`src/rtl/instr_sequencer.sv`:
```
// Issue-side sequencer: streams a loaded program into the processor one word per
// cycle and captures the returning results, tagged with their program index.
module instr_sequencer #(
  parameter int         DEPTH = 16,
  parameter int         AW    = 4,
  parameter int         LAT   = 3,
  parameter logic [7:0] NOP   = 8'h07
) (
  input  logic          clk,
  input  logic          reset,
  input  logic          prog_we,
  input  logic [AW-1:0] prog_addr,
  input  logic [7:0]    prog_data,
  input  logic [AW:0]   prog_len,
  input  logic          start,
  input  logic          hold,
  output logic [7:0]    instr_out,
  output logic          instr_valid,
  input  logic [7:0]    result_in,
  output logic          res_valid,
  output logic [7:0]    res_data,
  output logic [AW-1:0] res_idx,
  output logic          busy,
  output logic          done
);

  typedef enum logic [1:0] {IDLE, ISSUE, DRAIN, DONE} state_t;

  localparam logic [AW:0] DEPTH_L = (AW+1)'(DEPTH);
  localparam logic [AW:0] ONE     = (AW+1)'(1);

  state_t        state_q;
  logic [AW:0]   pc_q, len_q, cnt_q;
  logic [AW:0]   len_sat_d, cnt_d, pc_inc_d;
  logic [7:0]    instr_q;
  logic          ivalid_q;
  logic [AW-1:0] iidx_q;
  logic          vpipe_q [LAT];
  logic [AW-1:0] ipipe_q [LAT];
  logic          res_valid_q, busy_q, done_q;
  logic [7:0]    res_data_q;
  logic [AW-1:0] res_idx_q;
  logic          cap_d;
  logic [7:0]    mem_q [DEPTH];

  // Program memory is deliberately left out of reset so a loaded program survives it.
  always_ff @(posedge clk) begin
    if (prog_we && state_q == IDLE) mem_q[prog_addr] <= prog_data;
  end

  always_comb begin
    len_sat_d = (prog_len > DEPTH_L) ? DEPTH_L : prog_len;
    cap_d     = vpipe_q[LAT-1];
    cnt_d     = cap_d ? cnt_q + ONE : cnt_q;
    pc_inc_d  = pc_q + ONE;
  end

  always_ff @(posedge clk or posedge reset) begin
    if (reset) begin
      state_q     <= IDLE;
      pc_q        <= '0;
      len_q       <= '0;
      cnt_q       <= '0;
      instr_q     <= NOP;
      ivalid_q    <= 1'b0;
      iidx_q      <= '0;
      res_valid_q <= 1'b0;
      res_data_q  <= '0;
      res_idx_q   <= '0;
      busy_q      <= 1'b0;
      done_q      <= 1'b0;
      for (int i = 0; i < LAT; i++) begin
        vpipe_q[i] <= 1'b0;
        ipipe_q[i] <= '0;
      end
    end else begin
      vpipe_q[0] <= ivalid_q;
      ipipe_q[0] <= iidx_q;
      for (int i = 1; i < LAT; i++) begin
        vpipe_q[i] <= vpipe_q[i-1];
        ipipe_q[i] <= ipipe_q[i-1];
      end
      res_valid_q <= cap_d;
      if (cap_d) begin
        res_data_q <= result_in;
        res_idx_q  <= ipipe_q[LAT-1];
      end
      cnt_q  <= cnt_d;
      done_q <= 1'b0;

      case (state_q)
        IDLE: begin
          instr_q  <= NOP;
          ivalid_q <= 1'b0;
          if (start) begin
            len_q <= len_sat_d;
            pc_q  <= '0;
            cnt_q <= '0;
            if (len_sat_d != '0) begin
              state_q <= ISSUE;
              busy_q  <= 1'b1;
            end else begin
              state_q <= DONE;
              done_q  <= 1'b1;
            end
          end
        end
        ISSUE: begin
          if (!hold) begin
            instr_q  <= mem_q[pc_q[AW-1:0]];
            ivalid_q <= 1'b1;
            iidx_q   <= pc_q[AW-1:0];
            pc_q     <= pc_inc_d;
            if (pc_inc_d == len_q) state_q <= DRAIN;
          end else begin
            instr_q  <= NOP;
            ivalid_q <= 1'b0;
          end
        end
        DRAIN: begin
          instr_q  <= NOP;
          ivalid_q <= 1'b0;
          // Count includes this edge's capture so done lines up with the last result.
          if (cnt_d == len_q) begin
            state_q <= DONE;
            busy_q  <= 1'b0;
            done_q  <= 1'b1;
          end
        end
        DONE: begin
          state_q <= IDLE;
        end
        default: begin
          state_q <= IDLE;
        end
      endcase
    end
  end

  assign instr_out   = instr_q;
  assign instr_valid = ivalid_q;
  assign res_valid   = res_valid_q;
  assign res_data    = res_data_q;
  assign res_idx     = res_idx_q;
  assign busy        = busy_q;
  assign done        = done_q;

endmodule

```
`config.mk`:
```
export PLATFORM = ihp-sg13g2
export DESIGN_NAME = instr_sequencer
export DESIGN_NICKNAME = d
export VERILOG_FILES = /design/src/rtl/instr_sequencer.sv
export SDC_FILE = /design/constraint.sdc
export NUM_CORES = 1
export LEC_CHECK = 0
export BUFFER_PORTS_ARGS = -buffer_cell sg13g2_buf_2
export CORE_MARGIN = 20
export CORE_UTILIZATION = 50
export CTS_CLUSTER_SIZE = 8
export DETAILED_ROUTE_END_ITERATION = 16
export PLACE_DENSITY = 0.73
export SYNTH_ARGS = -nofsm -noshare
export SYNTH_HDL_FRONTEND = slang
export SYNTH_SLANG_ARGS = --single-unit
```
`constraint.sdc`:
```
create_clock -name clk -period 1.7 [get_ports clk]
set_input_delay 0.34 -clock clk [delete_from_list [all_inputs] [get_ports clk]]
set_output_delay 0.34 -clock clk [all_outputs]
set_load 0.01 [all_outputs]
```
`ihp-sg13g2_excerpts/config.mk`:
```
# Excerpt of ihp-sg13g2/config.mk
# The design's config.mk overrides what is set with ?=.
export DONT_USE_CELLS += \
sg13g2_lgcp_1 \
sg13g2_sighold \
sg13g2_slgcp_1 \
sg13g2_dfrbp_2
export MIN_ROUTING_LAYER    ?= Metal2
export MAX_ROUTING_LAYER    ?= Metal5
```
`ihp-sg13g2_excerpts/tech.lef`:
```
# Excerpt of ihp-sg13g2/lef/sg13g2_tech.lef
LAYER Metal1
  TYPE ROUTING ;
  DIRECTION HORIZONTAL ;
  PITCH 0.42 ;
  WIDTH 0.16 ;
END Metal1
LAYER Metal2
  TYPE ROUTING ;
  DIRECTION VERTICAL ;
  PITCH 0.48 ;
  WIDTH 0.20 ;
END Metal2
LAYER Metal3
  TYPE ROUTING ;
  DIRECTION HORIZONTAL ;
  PITCH 0.42 ;
  WIDTH 0.20 ;
END Metal3
LAYER Metal4
  TYPE ROUTING ;
  DIRECTION VERTICAL ;
  PITCH 0.48 ;
  WIDTH 0.20 ;
END Metal4
LAYER Metal5
  TYPE ROUTING ;
  DIRECTION HORIZONTAL ;
  PITCH 0.42 ;
  WIDTH 0.20 ;
END Metal5
# Excerpt of ihp-sg13g2/lef/sg13g2_stdcell.lef
SITE CoreSite
  CLASS CORE ;
  SIZE 0.48 BY 3.78 ;
END CoreSite
```
`ihp-sg13g2_excerpts/setRC.tcl`:
```
# Excerpt of ihp-sg13g2/setRC.tcl
# kohm/um and pF/um, for estimates until the routed wires are extracted.
set_layer_rc -layer Metal2 -resistance 2.53519E-03 -capacitance 1.69121E-04
set_layer_rc -layer Metal3 -resistance 1.54329E-03 -capacitance 1.82832E-04
set_layer_rc -layer Metal4 -resistance 6.31424E-04 -capacitance 1.66454E-04
set_layer_rc -layer Metal5 -resistance 6.84051E-04 -capacitance 8.57431E-05
set_wire_rc -signal -resistance 2.07259E-03 -capacitance 1.73072E-04
set_wire_rc -clock -resistance 2.48603E-03 -capacitance 1.44812E-04
```
`ihp-sg13g2_excerpts/cells.lib`:
```
/* Excerpt of the cell library that the flow read, with its values unchanged. Cells: for some kinds
   of gate, the type with the most total area after synthesis of run 1. Some cells of the worst
   setup path after layout of run 1 are included. Delay tables are given for some arcs of that path,
   cut to the rows and columns near its slews and loads. Of an arc's conditions, only those that set
   its delay on the path are kept. Other cells, attributes and tables are omitted. */
/* ihp-sg13g2/lib/sg13g2_stdcell_typ_1p20V_25C.lib */
library (sg13g2_stdcell_typ_1p20V_25C) {
  delay_model : table_lookup;
  capacitive_load_unit (1,pf);
  leakage_power_unit : "1pW";
  time_unit : "1ns";
  voltage_unit : "1V";
  nom_temperature : 25;
  nom_voltage : 1.2;
  operating_conditions (sg13g2_stdcell_typ_1p20V_25C) {
    process : 1;
    temperature : 25;
    voltage : 1.2;
  }
  lu_table_template (TIMING_DELAY_7x7ds1) {
    variable_1 : input_net_transition;
    variable_2 : total_output_net_capacitance;
  }
  cell (sg13g2_buf_1) {
    area : 7.2576;
    pin (X) {
      direction : "output";
      function : "A";
      max_capacitance : 0.3;
      timing () {
        related_pin : "A";
        timing_sense : positive_unate;
        timing_type : combinational;
        cell_rise (TIMING_DELAY_7x7ds1) {
          index_1 ("0.0186, 0.0966, 0.174, 0.3294");
          index_2 ("0.039, 0.0648, 0.108, 0.18");
          values ( \
            "0.158891, 0.230819, 0.350969, 0.551218", \
            "0.192875, 0.26469, 0.385024, 0.585176", \
            "0.214343, 0.286279, 0.406452, 0.606907", \
            "0.246186, 0.317797, 0.437829, 0.63809" \
          );
        }
      }
    }
    pin (A) {
      direction : "input";
      capacitance : 0.00226339;
    }
  }
  cell (sg13g2_buf_8) {
    area : 23.5872;
    cell_leakage_power : 692.69;
    pin (X) {
      direction : "output";
      function : "A";
      max_capacitance : 2.4;
    }
    pin (A) {
      direction : "input";
      capacitance : 0.00856578;
    }
  }
  cell (sg13g2_dfrbpq_1) {
    area : 48.9888;
    cell_leakage_power : 510.516;
    pin (Q) {
      direction : "output";
      function : "IQ";
      max_capacitance : 0.3;
      timing () {
        related_pin : "CLK";
        timing_sense : non_unate;
        timing_type : rising_edge;
        cell_rise (TIMING_DELAY_7x7ds1) {
          index_1 ("0.0186, 0.0966");
          index_2 ("0.039, 0.0648, 0.108");
          values ( \
            "0.264872, 0.336742, 0.456284", \
            "0.303134, 0.374646, 0.494267" \
          );
        }
      }
    }
    pin (CLK) {
      direction : "input";
      capacitance : 0.00276968;
    }
    pin (D) {
      direction : "input";
      capacitance : 0.00141962;
    }
    pin (RESET_B) {
      direction : "input";
      capacitance : 0.00508666;
    }
    ff (IQ,IQN) {
      clear : "RESET_B'";
      clocked_on : "CLK";
      next_state : "D";
    }
  }
  cell (sg13g2_mux2_1) {
    area : 18.144;
    cell_leakage_power : 246.339;
    pin (X) {
      direction : "output";
      function : "(!S*A0)+(S*A1)";
      max_capacitance : 0.3;
    }
    pin (A0) {
      direction : "input";
      capacitance : 0.00278055;
    }
    pin (A1) {
      direction : "input";
      capacitance : 0.00288461;
    }
    pin (S) {
      direction : "input";
      capacitance : 0.00505031;
    }
  }
  cell (sg13g2_mux4_1) {
    area : 38.1024;
    pin (X) {
      direction : "output";
      function : "(A0*(!S0*!S1))+(A1*(S0*!S1))+(A2*(!S0*S1))+(A3*(S0*S1))";
      max_capacitance : 0.3;
      timing () {
        related_pin : "A2";
        timing_sense : positive_unate;
        timing_type : combinational;
        cell_fall (TIMING_DELAY_7x7ds1) {
          index_1 ("0.0186, 0.0966");
          index_2 ("0.001, 0.0234");
          values ( \
            "0.169884, 0.250933", \
            "0.201829, 0.282889" \
          );
        }
      }
    }
    pin (A0) {
      direction : "input";
      capacitance : 0.0027824;
    }
    pin (A1) {
      direction : "input";
      capacitance : 0.00275974;
    }
    pin (A2) {
      direction : "input";
      capacitance : 0.00278105;
    }
    pin (A3) {
      direction : "input";
      capacitance : 0.00284281;
    }
    pin (S0) {
      direction : "input";
      capacitance : 0.00824878;
    }
    pin (S1) {
      direction : "input";
      capacitance : 0.00501805;
    }
  }
  cell (sg13g2_o21ai_1) {
    area : 9.072;
    pin (Y) {
      direction : "output";
      function : "!((A1+A2)*B1)";
      max_capacitance : 0.3;
      timing () {
        related_pin : "B1";
        timing_sense : negative_unate;
        timing_type : combinational;
        when : "(!A1 * A2)";
        cell_fall (TIMING_DELAY_7x7ds1) {
          index_1 ("0.0186, 0.0966, 0.174");
          index_2 ("0.001, 0.0234, 0.039");
          values ( \
            "0.0305325, 0.125421, 0.189685", \
            "0.0513187, 0.164905, 0.230136", \
            "0.0623565, 0.198658, 0.268314" \
          );
        }
      }
    }
    pin (A1) {
      direction : "input";
      capacitance : 0.00337155;
    }
    pin (A2) {
      direction : "input";
      capacitance : 0.0033406;
    }
    pin (B1) {
      direction : "input";
      capacitance : 0.00320963;
    }
  }
}
```
Cells and area after synthesis of run 1, for the excerpt's cell types:

Instances and area
* dfrbpq_1: count 188, total area 9209.9 sq um
* mux2_1: count 162, total area 2939.3 sq um
* mux4_1: count 29, total area 1105.0 sq um
* buf_8: count 12, total area 283.0 sq um
* o21ai_1: count 20, total area 181.4 sq um
* buf_1: count 22, total area 159.7 sq um
* types not in the excerpt (27): count 168, total area 1639.9 sq um
* total: count 601, total area 15518.2 sq um

Cell delays on the worst setup path of the routed design of run 1:

Extracted parasitics: loads include the wires, and delays are computed at the effective capacitance, not at the whole load.

* kind: register -> register
* launch clock arrival: 0.3730 ns

Arcs
* dfrbpq_1: timing arc CLK -> Q, edges rise -> rise, wire delay to the input 0.0000 ns, input transition 0.0261 ns, output load 0.0390 pF, cell delay 0.2681 ns
* buf_1: timing arc A -> X, edges rise -> rise, wire delay to the input 0.0012 ns, input transition 0.1634 ns, output load 0.0807 pF, cell delay 0.3259 ns
* mux2_1: timing arc S -> X, edges rise -> fall, wire delay to the input 0.0017 ns, input transition 0.3316 ns, output load 0.0106 pF, cell delay 0.2522 ns
* mux4_1: timing arc A2 -> X, edges fall -> fall, wire delay to the input 0.0002 ns, input transition 0.0555 ns, output load 0.0064 pF, cell delay 0.2045 ns
* a21oi_1: timing arc A2 -> Y, edges fall -> rise, wire delay to the input 0.0001 ns, input transition 0.0511 ns, output load 0.0051 pF, cell delay 0.0913 ns
* o21ai_1: timing arc B1 -> Y, edges rise -> fall, wire delay to the input 0.0000 ns, input transition 0.0800 ns, output load 0.0031 pF, cell delay 0.0572 ns
* nand2_1: timing arc B -> Y, edges fall -> rise, wire delay to the input 0.0000 ns, input transition 0.0542 ns, output load 0.0054 pF, cell delay 0.0524 ns

* data arrival time: 1.6278 ns
* data required time: 1.9494 ns
* path slack: 0.3217 ns

==> results.yml, run 1 <==
cells_and_area:
  area_growth_pct: 17.8
  antenna_cells: 0
  n_fill_cell: 1396
  layout_commonest_cell: "dfrbpq_1"
  final_cell_mix: "188 x dfrbpq_1, 162 x mux2_1, 128 x tiehi, 69 x buf_2, 54 x buf_1"
  num-nets-final: 877
  drive_gt1_share_pct: 14.5
detailed_routing:
  drtAntennaViolNets: 0
  firstDrtPassIters: 4
  wl_metal4_um: 431
  drt-metal2-wl_mm: 13.4
  route.detailed.drc: 0
  drt-initial-drc-count: 214
  via_count: 5084
  vias_per_cell: 5.99
  wirelength_mm: 25.3
  wl_metal3_mm: 11.5
  wire_per_inst_um: 29.7
timing:
  period_share_pct: 81.1
  rsz0062_at_grt: "no"
  layout_min_cycle_time_ns: 1.38
  finalSetupViolCount: 0
  skew_ns: 0.00565
  fanout_violations: 1
  slew_headroom_pct: 85.9
  setup_tns_ns: 0
  hold_ws_ns: 0.155
  worst_slew_pin_slew_ns: 0.354
  finalHoldViolCount: 0
  fmax_mhz: 726
  drv_slew: 0
yosys:
  ys.warnings.count: 1
  synth_area_per_cell_um2: 25.8
  ys_seq_area_share_pct: 59.3
  ys_seq_elements: 188
  netlist_instances: 601
  synth.cell_area_um2: 15500
  ys_types: 33
outcome:
  status: "finished, violations left"
  violations: "max-fanout violations"
critical_path:
  worstPathArrival_ns: 1.63
  criticalPathCategory: "register to register"
  critical_path.startpoint_type: "register"
  endpoint_kind: "register"
  r2r_slack_ns: 0.32
  path_max_fanout: 8
  worstPathRequired_ns: 1.95
hold_path:
  hold_class: "input pin to register"
clock_network:
  cts-hold-fix-buffers: 0
  cts_setup_buffers: 0
  cts_resized: 0
  path_clk_slew_ns: 0.03
  cts_max_level: 5
  root_buffer: "buf_8"
  cts_buffer_depth: 3
  cts_sinks: 188
  insertion_delay_ns: 0.37
  cts_made_buffers: 49
  cts_tree: "done"
floorplan:
  taps: 0
  initial_core_util_pct: 51.9
  die_area_um2: 46700
  ios: 54
  die_y_um: 216
  rows: 45
  coreArea_um2: 29900
  fp.dieW_um: 216
power:
  powerDensity_nw_per_um2: 837
  irDropWorstVdd_uv: 15600
  p_leak_uw: 0.857
global_routing:
  grt_antenna_before_repair: 0
  grt-ovfl-total: 0
  grt_max_degree: 17
  grt_pass1_vias: 5689
  grt_pass1_wl_mm: 39.5
  grt_usage_pct: 7.28
place:
  finalWeightedCongestion: 0.545
  numPortBuffers: 53
  dp_hpwl_mm: 18.6
flow_run:
  maxCapViolCount: 0
layer usage:
layer   GRT usage [%]  share of wire, %  up-vias
Metal4          0.261               1.7        0
Metal2           17.6                53     2349
Metal5              0                 0        -
Metal1              -                 -     2675
Metal3           11.9                45       60
report_power, final:
group / internal, uW / switching [uW] / total [uW]
combinational: 1740 / 1060 / 2800
sequential: 7830 / 524 / 8350
clock: 2800 / 1340 / 4140
total: 12400 / 2920 / 15300
stage by stage:
stage	worst slack [ns]	instance area (um^2)	utilization (%)	std cells	power, uW
CTS	0.293	18300	61.2	849	15400
global placement	0.352	16700	56.0	796	11100
detailed placement	0.316	16700	56.0	796	11200
finish	0.322	18300	61.2	849	15300
global route	0.207	18300	61.2	849	15900
floorplan	0.0995	16400	-	728	10500
synth_stat cells, drive strengths merged:
| cell | n | area (um^2) |
|---|---|---|
| buf | 55 | 709 |
| mux2 | 162 | 2940 |
| or3 | 2 | 25.4 |
| nand2b | 11 | 99.8 |
| nand3 | 3 | 27.2 |
| or4 | 2 | 29.0 |
| nor4 | 1 | 10.9 |
| nor2 | 23 | 178 |
| mux4 | 29 | 1100 |
| a221oi | 1 | 14.5 |
| or2 | 1 | 9.07 |
| nor3 | 4 | 50.8 |
| dfrbpq | 188 | 9210 |
| nand3b | 1 | 12.7 |
| and3 | 1 | 12.7 |
| o21ai | 20 | 181 |
| nand4 | 3 | 32.7 |
| tiehi | 1 | 7.26 |
| nor2b | 8 | 72.6 |
| and2 | 9 | 81.6 |
| xor2 | 6 | 87.1 |
| a21o | 4 | 50.8 |
| a22oi | 9 | 97.6 |
| nand2 | 26 | 189 |
| a21oi | 12 | 109 |
| and4 | 2 | 29.0 |
| inv | 11 | 59.9 |
| xnor2 | 6 | 87.1 |
worst max-delay path: stages (launching register included):
cell and delay [ns]:
dfrbpq_1 0.27, buf_1 0.33, mux2_1 0.25, mux4_1 0.20
a21oi_1 0.09, o21ai_1 0.06, nand2_1 0.05
state kept, by name, summed over array words and instances, names as in the netlist:
register and count:
res_valid 1, state_q 2, iidx_q 4, instr_out 8, res_data 8, busy 1
cnt_q 5, cap_d 1, res_idx 4, done 1, pc_q 5, ipipe_q 12
instr_valid 1, vpipe_q 2, mem_q 128, len_q 5
kinds of logic (layout without fill, tap and decap cells):
| kind of cell | count (synthesis) | count (layout) | synth area share, % |
|---|---|---|---|
| mux | 191 | 191 | 26.1 |
| buf+inv | 66 | 187 | 4.96 |
| flops | 188 | 188 | 59.3 |
| xor+xnor | 12 | 12 | 1.12 |
| simple gates | 97 | 97 | 5.54 |
| compound gates | 46 | 46 | 2.92 |
| other cells | 1 | 128 | 0.0468 |
final timing paths:
path | start | end | depth (start not counted)
min reg2reg | ipipe_q[11]$_DFF_PP0_ | ipipe_q[7]$_DFF_PP0_ | 0
max reg2reg | pc_q[1]$_DFFE_PP0P_ | instr_out[2]$_DFFE_PP1P_ | 6
min in group asynchronous | reset | ipipe_q[4]$_DFF_PP0_ | 2
min | prog_len[0] | len_q[0]$_DFFE_PP0P_ | 3
max | pc_q[1]$_DFFE_PP0P_ | instr_out[2]$_DFFE_PP1P_ | 6
max in group asynchronous | reset | cnt_q[2]$_DFF_PP0_ | 4
area by class of cell:
cell class / count / area [um^2] / area share (%)
clock inverters: 4 / 21.8 / 0.119
clock buffers: 49 / 1500 / 8.23
inverters: 11 / 59.9 / 0.328
tie cells: 128 / 929 / 5.08
repair buffers: 123 / 1020 / 5.57
flip-flops and latches: 188 / 9210 / 50.4
multi-input cells: 346 / 5530 / 30.3
(Power assumes the default switching activity.)
==> run 2: changes to the inputs <==
--- a/config.mk
+++ b/config.mk
@@ -10,7 +10,7 @@
 export CORE_UTILIZATION = 50
 export CTS_CLUSTER_SIZE = 8
 export DETAILED_ROUTE_END_ITERATION = 16
-export PLACE_DENSITY = 0.73
+export PLACE_DENSITY = 0.7
 export SYNTH_ARGS = -nofsm -noshare
 export SYNTH_HDL_FRONTEND = slang
 export SYNTH_SLANG_ARGS = --single-unit
==> constraint.sdc (replaced) <==
create_clock -name clk -period 1.3 [get_ports clk]
set_input_delay 0.26 -clock clk [delete_from_list [all_inputs] [get_ports clk]]
set_output_delay 0.26 -clock clk [all_outputs]
set_load 0.01 [all_outputs]
==> run 2 against run 1 <==
Net effect:
- via count is essentially flat
- global-route usage increased by 0.16 points
- combinational power rose by 36%
- maximum frequency up 15%
- the flow still finishes with violations (max-fanout violations)
- critical path depth is 1 higher
- utilization is 1.0 points higher
- wire length up 2.7%
- clock skew rose by 0.0025 ns
- total power increased by 32%
==> results.yml, run 2 (synthesized netlist as in run 1, its figures left out) <==
cells_and_area:
  drive_gt1_share_pct: 16.6
  num-nets-final: 884
  top_register: "mem_q"
  final_cell_mix: "187 x dfrbpq_1, 162 x mux2_1, 128 x tiehi, 68 x buf_2, 46 x buf_1"
  layout_commonest_cell: "dfrbpq_1"
  reg_top3: "mem_q (128), ipipe_q (12)"
  largest_register_ffs: 128
  post-route-util_pct: 62.2
  area_growth_pct: 19.7
  antenna_cells: 0
  n_fill_cell: 1394
detailed_routing:
  wirelength_mm: 25.9
  vias_per_cell: 5.93
  via_count: 5080
  route.detailed.drc: 0
  drtAntennaViolNets: 0
  drt-metal2-wl_mm: 14.1
  firstDrtPassIters: 4
  top_layer_used: "Metal4"
  drt-initial-drc-count: 258
  wl_metal3_mm: 11.6
  wire_per_inst_um: 30.3
  wl_metal4_um: 256
timing:
  period_share_pct: 92.0
  setup_tns_ns: 0
  finalSetupViolCount: 0
  skew_ns: 0.00812
  slew_headroom_pct: 89.9
  worst_slew_pin_slew_ns: 0.253
  fmax_mhz: 836
  finalHoldViolCount: 0
  final.setup.worst_slack_ns: 0.103
  drv_slew: 0
  hold_ws_ns: 0.0699
  fanout_violations: 1
  layout_min_cycle_time_ns: 1.20
  rsz0062_at_grt: "no"
clock_network:
  cts_sinks: 188
  cts_buffer_depth: 3
  cts_made_buffers: 49
  cts_max_level: 5
  path_clk_slew_ns: 0.03
  insertion_delay_ns: 0.37
  root_buffer: "buf_8"
  cts_tree: "done"
floorplan:
  initial_core_util_pct: 51.9
  rows: 45
  coreArea_um2: 29900
  fp.dieW_um: 216
  die_y_um: 216
  die_area_um2: 46700
  taps: 0
  ios: 54
power:
  irDropWorstVdd_uv: 19500
  p_leak_uw: 0.843
  powerDensity_nw_per_um2: 1080
critical_path:
  endpoint_kind: "register"
  critical_path.startpoint_type: "register"
  criticalPathCategory: "register to register"
  worstPathArrival_ns: 1.44
  startpoint: "state_q[0]$_DFFE_PP0P_"
  path_max_fanout: 7
  r2r_start: "state_q[0]$_DFFE_PP0P_"
  worstPathRequired_ns: 1.54
place:
  dp_hpwl_mm: 19.4
  numPortBuffers: 53
  pre_cts_slack_ns: -0.00619
  finalWeightedCongestion: 0.545
global_routing:
  grt_antenna_before_repair: 0
  grt_pass1_wl_mm: 40.2
  grt_pass1_vias: 5629
  grt_usage_pct: 7.44
  grt-ovfl-total: 0
  grt_max_degree: 17
flow_run:
  maxCapViolCount: 0
hold_path:
  hp-start: "prog_len[1]"
  hold_class: "input pin to register"
outcome:
  status: "finished, violations left"
  violations: "max-fanout violations"
-- run 2: critical path: stages, from the launching register on --
cell and delay, ns:
dfrbpq_1 0.19, buf_1 0.14, nor2b_2 0.17, nand2_2 0.11, buf_1 0.16, nor2_1 0.12
nand2_1 0.08, o21ai_1 0.09
-- run 2: timing repair --
item / 4_1_cts / 5_1_grt
setup buffers: 0 / 2
pin swaps: 0 / 1
hold buffers: 0 / 0
resized for setup: 1 / 4
setup endpoints to repair: 3 / 7
cloned: 0 / 0
-- run 2: area by class of cell --
class | instances | area, um^2 | share of cell area, %
clock buffer | 49 | 1500 | 8.09
clock inverter | 4 | 21.8 | 0.117
inverter | 11 | 61.7 | 0.332
multi-input combinational | 346 | 5540 | 29.8
sequential | 188 | 9210 | 49.6
tie | 128 | 929 | 5.00
timing repair buffer | 130 | 1310 | 7.07
-- run 2: power breakdown --
part | internal [uW] | switching (uW)
registers | 10200 | 664
logic | 2380 | 1420
clock network | 3660 | 1760
total | 16300 | 3840
-- run 2: per-stage QoR --
stage	cell area (um^2)	total power (uW)	instances
floorplan	16400	13700	728
global placement	17000	14600	801
detailed placement	17000	14800	801
CTS	18600	20200	854
global route	18600	20900	856
finish	18600	20100	856
-- run 2: final timing paths --
kind	cells after the start	endpoint	slack, ns
worst max-delay path	7	pc_q[4]$_DFFE_PP0P_	0.10
worst min-delay path	3	len_q[1]$_DFFE_PP0P_	0.07
worst max register to register	7	pc_q[4]$_DFFE_PP0P_	0.10
worst min register to register	0	ipipe_q[6]$_DFF_PP0_	0.19
max in group asynchronous	4	instr_out[1]$_DFFE_PP1P_	0.78
min in group asynchronous	2	ipipe_q[6]$_DFF_PP0_	0.13
-- run 2: per-layer routing --
layer   vias up  global-route usage [%]
Metal5        -                       0
Metal4        0                  0.0934
Metal3       45                    12.0
Metal2     2339                    18.3
Metal1     2696                       -
==> run 3: changes to the inputs <==
--- a/config.mk
+++ b/config.mk
@@ -10,7 +10,7 @@
 export CORE_UTILIZATION = 50
 export CTS_CLUSTER_SIZE = 8
 export DETAILED_ROUTE_END_ITERATION = 16
-export PLACE_DENSITY = 0.7
+export PLACE_DENSITY = 0.73
 export SYNTH_ARGS = -nofsm -noshare
 export SYNTH_HDL_FRONTEND = slang
 export SYNTH_SLANG_ARGS = --single-unit
==> constraint.sdc (replaced) <==
create_clock -name clk -period 1.1 [get_ports clk]
set_input_delay 0.22 -clock clk [delete_from_list [all_inputs] [get_ports clk]]
set_output_delay 0.22 -clock clk [all_outputs]
set_load 0.01 [all_outputs]
==> run 3 against run 2 <==
Net effect:
- the flow finishes with violations (max-fanout violations, negative setup slack)
- clock-buffer cell count unchanged
- via count grew 3.7%
- setup slack worse by 0.22 ns
- flip-flop and latch count stayed put
- first-iteration DRC count down 19%
- maximum frequency down 1.4%
- cell count rose by 3.7%
- utilization up 2.7 points
- die area unchanged
- clock skew rose by 0.0059 ns
- wire length up 2.1%
- sequential power increased by 18%
- largest power group unchanged
==> results.yml, run 3 (synthesized netlist as in run 1, its figures left out) <==
outcome:
  status: "finished, violations left"
  violations: "max-fanout violations, negative setup slack"
power:
  powerDensity_nw_per_um2: 1260
  irDropWorstVdd_uv: 23800
  p_leak_uw: 0.824
cells_and_area:
  top_register: "mem_q"
  n_fill_cell: 1299
  final_cell_mix: "181 x dfrbpq_1, 162 x mux2_1, 128 x tiehi, 64 x buf_2, 57 x buf_8"
  drive_gt1_share_pct: 21.3
  multiInputGateArea_um2: 5640
  reg_top3: "mem_q (128), ipipe_q (12)"
  seq_area_um2: 9220
  layout_commonest_cell: "dfrbpq_1"
  antenna_cells: 0
  largest_register_ffs: 128
  num-nets-final: 916
  area_growth_pct: 24.9
  final_cell_area_um2: 19400
critical_path:
  worstPathArrival_ns: 1.46
  crit_buf_inv: 3
  crit_slowest_cell: "dfrbpq_2"
  max_stage_delay_ns: 0.19
  endpoint_kind: "register"
  cp_cell_sequence: "nor2_2 > nand2_2 > buf_1 > nor3_2 > buf_1 > nand2b_1 > buf_8 > mux2_1"
  r2r_slack_ns: -0.11
  reg2reg_to: "mem_q[3][4]$_DFFE_PP_"
  r2r_start: "state_q[1]$_DFFE_PP0P_"
  cp_common_cell: "buf_1"
  r2r_cells: 8
  criticalPathCategory: "register to register"
  critical_path.startpoint_type: "register"
  path_max_fanout: 8
  crit_family: "simple AND/OR/NAND/NOR gates"
  worstPathRequired_ns: 1.35
timing:
  skew_ns: 0.0140
  layout_min_cycle_time_ns: 1.21
  setup_tns_ns: -6.87
  slew_headroom_pct: 91.2
  worst_slew_pin_slew_ns: 0.221
  fanout_violations: 1
  finalHoldViolCount: 0
  rsz0062_at_grt: "yes"
  final.setup.worst_slack_ns: -0.113
  drv_slew: 0
  finalSetupViolCount: 119
  hold_ws_ns: 0.0408
  fmax_mhz: 824
  period_share_pct: 110
global_routing:
  grt-ovfl-total: 0
  grt_max_degree: 17
  grt_use_metal2_pct: 18.7
  grt_pass1_vias: 5770
  use_metal3_pct: 12.2
  grt_usage_pct: 7.59
  grt_use_metal4_pct: 0.196
  grt_pass1_wl_mm: 41.1
  gr-max-usage-layer: "Metal2"
  grt_antenna_before_repair: 0
flow_run:
  maxCapViolCount: 0
floorplan:
  coreArea_um2: 29900
  die_y_um: 216
  fp.dieW_um: 216
  initial_core_util_pct: 51.9
  ios: 54
  die_area_um2: 46700
  rows: 45
  taps: 0
clock_network:
  insertion_delay_ns: 0.37
  cts_sinks: 188
  cts_max_level: 5
  root_buffer: "buf_8"
  cts_made_buffers: 49
  cts_buffer_depth: 3
  path_clk_slew_ns: 0.03
  cts_tree: "done"
detailed_routing:
  drtAntennaViolNets: 0
  route.detailed.drc: 0
  via_count: 5270
  firstDrtPassIters: 4
  drt-initial-drc-count: 210
  vias_per_cell: 5.93
  wire_per_inst_um: 29.8
  wirelength_mm: 26.5
hold_path:
  hold_depth: 3
  hp-start: "prog_len[0]"
  hold_class: "input pin to register"
  hold_end: "len_q[0]$_DFFE_PP0P_"
place:
  dp_hpwl_mm: 19.5
  dpl_cell_area_um2: 17400
  finalWeightedCongestion: 0.555
  pre_cts_slack_ns: -0.0848
  numPortBuffers: 53
-- run 3: cell count changes in the layout (fill, tap and decap cells not counted), sizes merged --
| cell | previous run | this run |
|---|---|---|
| buf | 179 | 204 |
| dlygate4sd3 | 0 | 7 |
-- run 3: what timing repair did --
action	in CTS	in global routing
setup buffers	6	6
endpoints found under the hold margin	0	7
gates resized for setup	27	23
setup endpoints to repair	142	148
pin swaps	9	13
hold buffers	0	7
gates cloned	0	0
-- run 3: metrics by stage --
step / power, uW / instances / utilization, %
5_1_grt: 25300 / 888 / 64.8
4_1_cts: 24300 / 875 / 63.9
3_3_place_gp: 17600 / 816 / 58.2
6_report: 24400 / 888 / 64.8
3_5_place_dp: 17800 / 816 / 58.2
2_1_floorplan: 16200 / 728 / -
-- run 3: report_power, final --
| group | total [uW] | switching (uW) | internal, uW |
|---|---|---|---|
| Combinational | 5080 | 1860 | 3220 |
| Clock | 6410 | 2090 | 4320 |
| Sequential | 12900 | 778 | 12100 |
-- run 3: worst register-to-register path, stage delays in order (launching register included) --
cell and delay [ns]:
dfrbpq_2 0.19, nor2_2 0.14, nand2_2 0.08, buf_1 0.08, nor3_2 0.14, buf_1 0.11
nand2b_1 0.08, buf_8 0.12, mux2_1 0.14
-- run 3: worst max-delay path by stage --
stage                                start                       end  slack [ns]  cells past startpoint
floorplan              pc_q[0]$_DFFE_PP0P_  instr_out[7]$_DFFE_PP0P_        0.04                      6
global placement           cap_d$_DFF_PP0_    state_q[0]$_DFFE_PP0P_       -0.05                      7
detailed placement  state_q[1]$_DFFE_PP0P_    mem_q[11][5]$_DFFE_PP_       -0.08                      6
CTS                 state_q[0]$_DFFE_PP0P_     mem_q[3][4]$_DFFE_PP_       -0.08                      8
global route        state_q[1]$_DFFE_PP0P_     mem_q[3][6]$_DFFE_PP_       -0.19                      8
finish              state_q[1]$_DFFE_PP0P_     mem_q[3][4]$_DFFE_PP_       -0.11                      8
-- run 3: layer usage --
layer   wire length [um]  vias up
Metal5                 0        -
Metal4               746        0
Metal3             11800       86
Metal2             13900     2427
Metal1                 -     2757
-- run 3: layout make-up --
type / instances / area share (%)
Multi-Input combinational cell: 346 / 29.1
Sequential cell: 188 / 47.6
Timing Repair Buffer: 162 / 10.3
Inverter: 11 / 0.318
Tie cell: 128 / 4.79
Clock buffer: 49 / 7.76
Clock inverter: 4 / 0.112
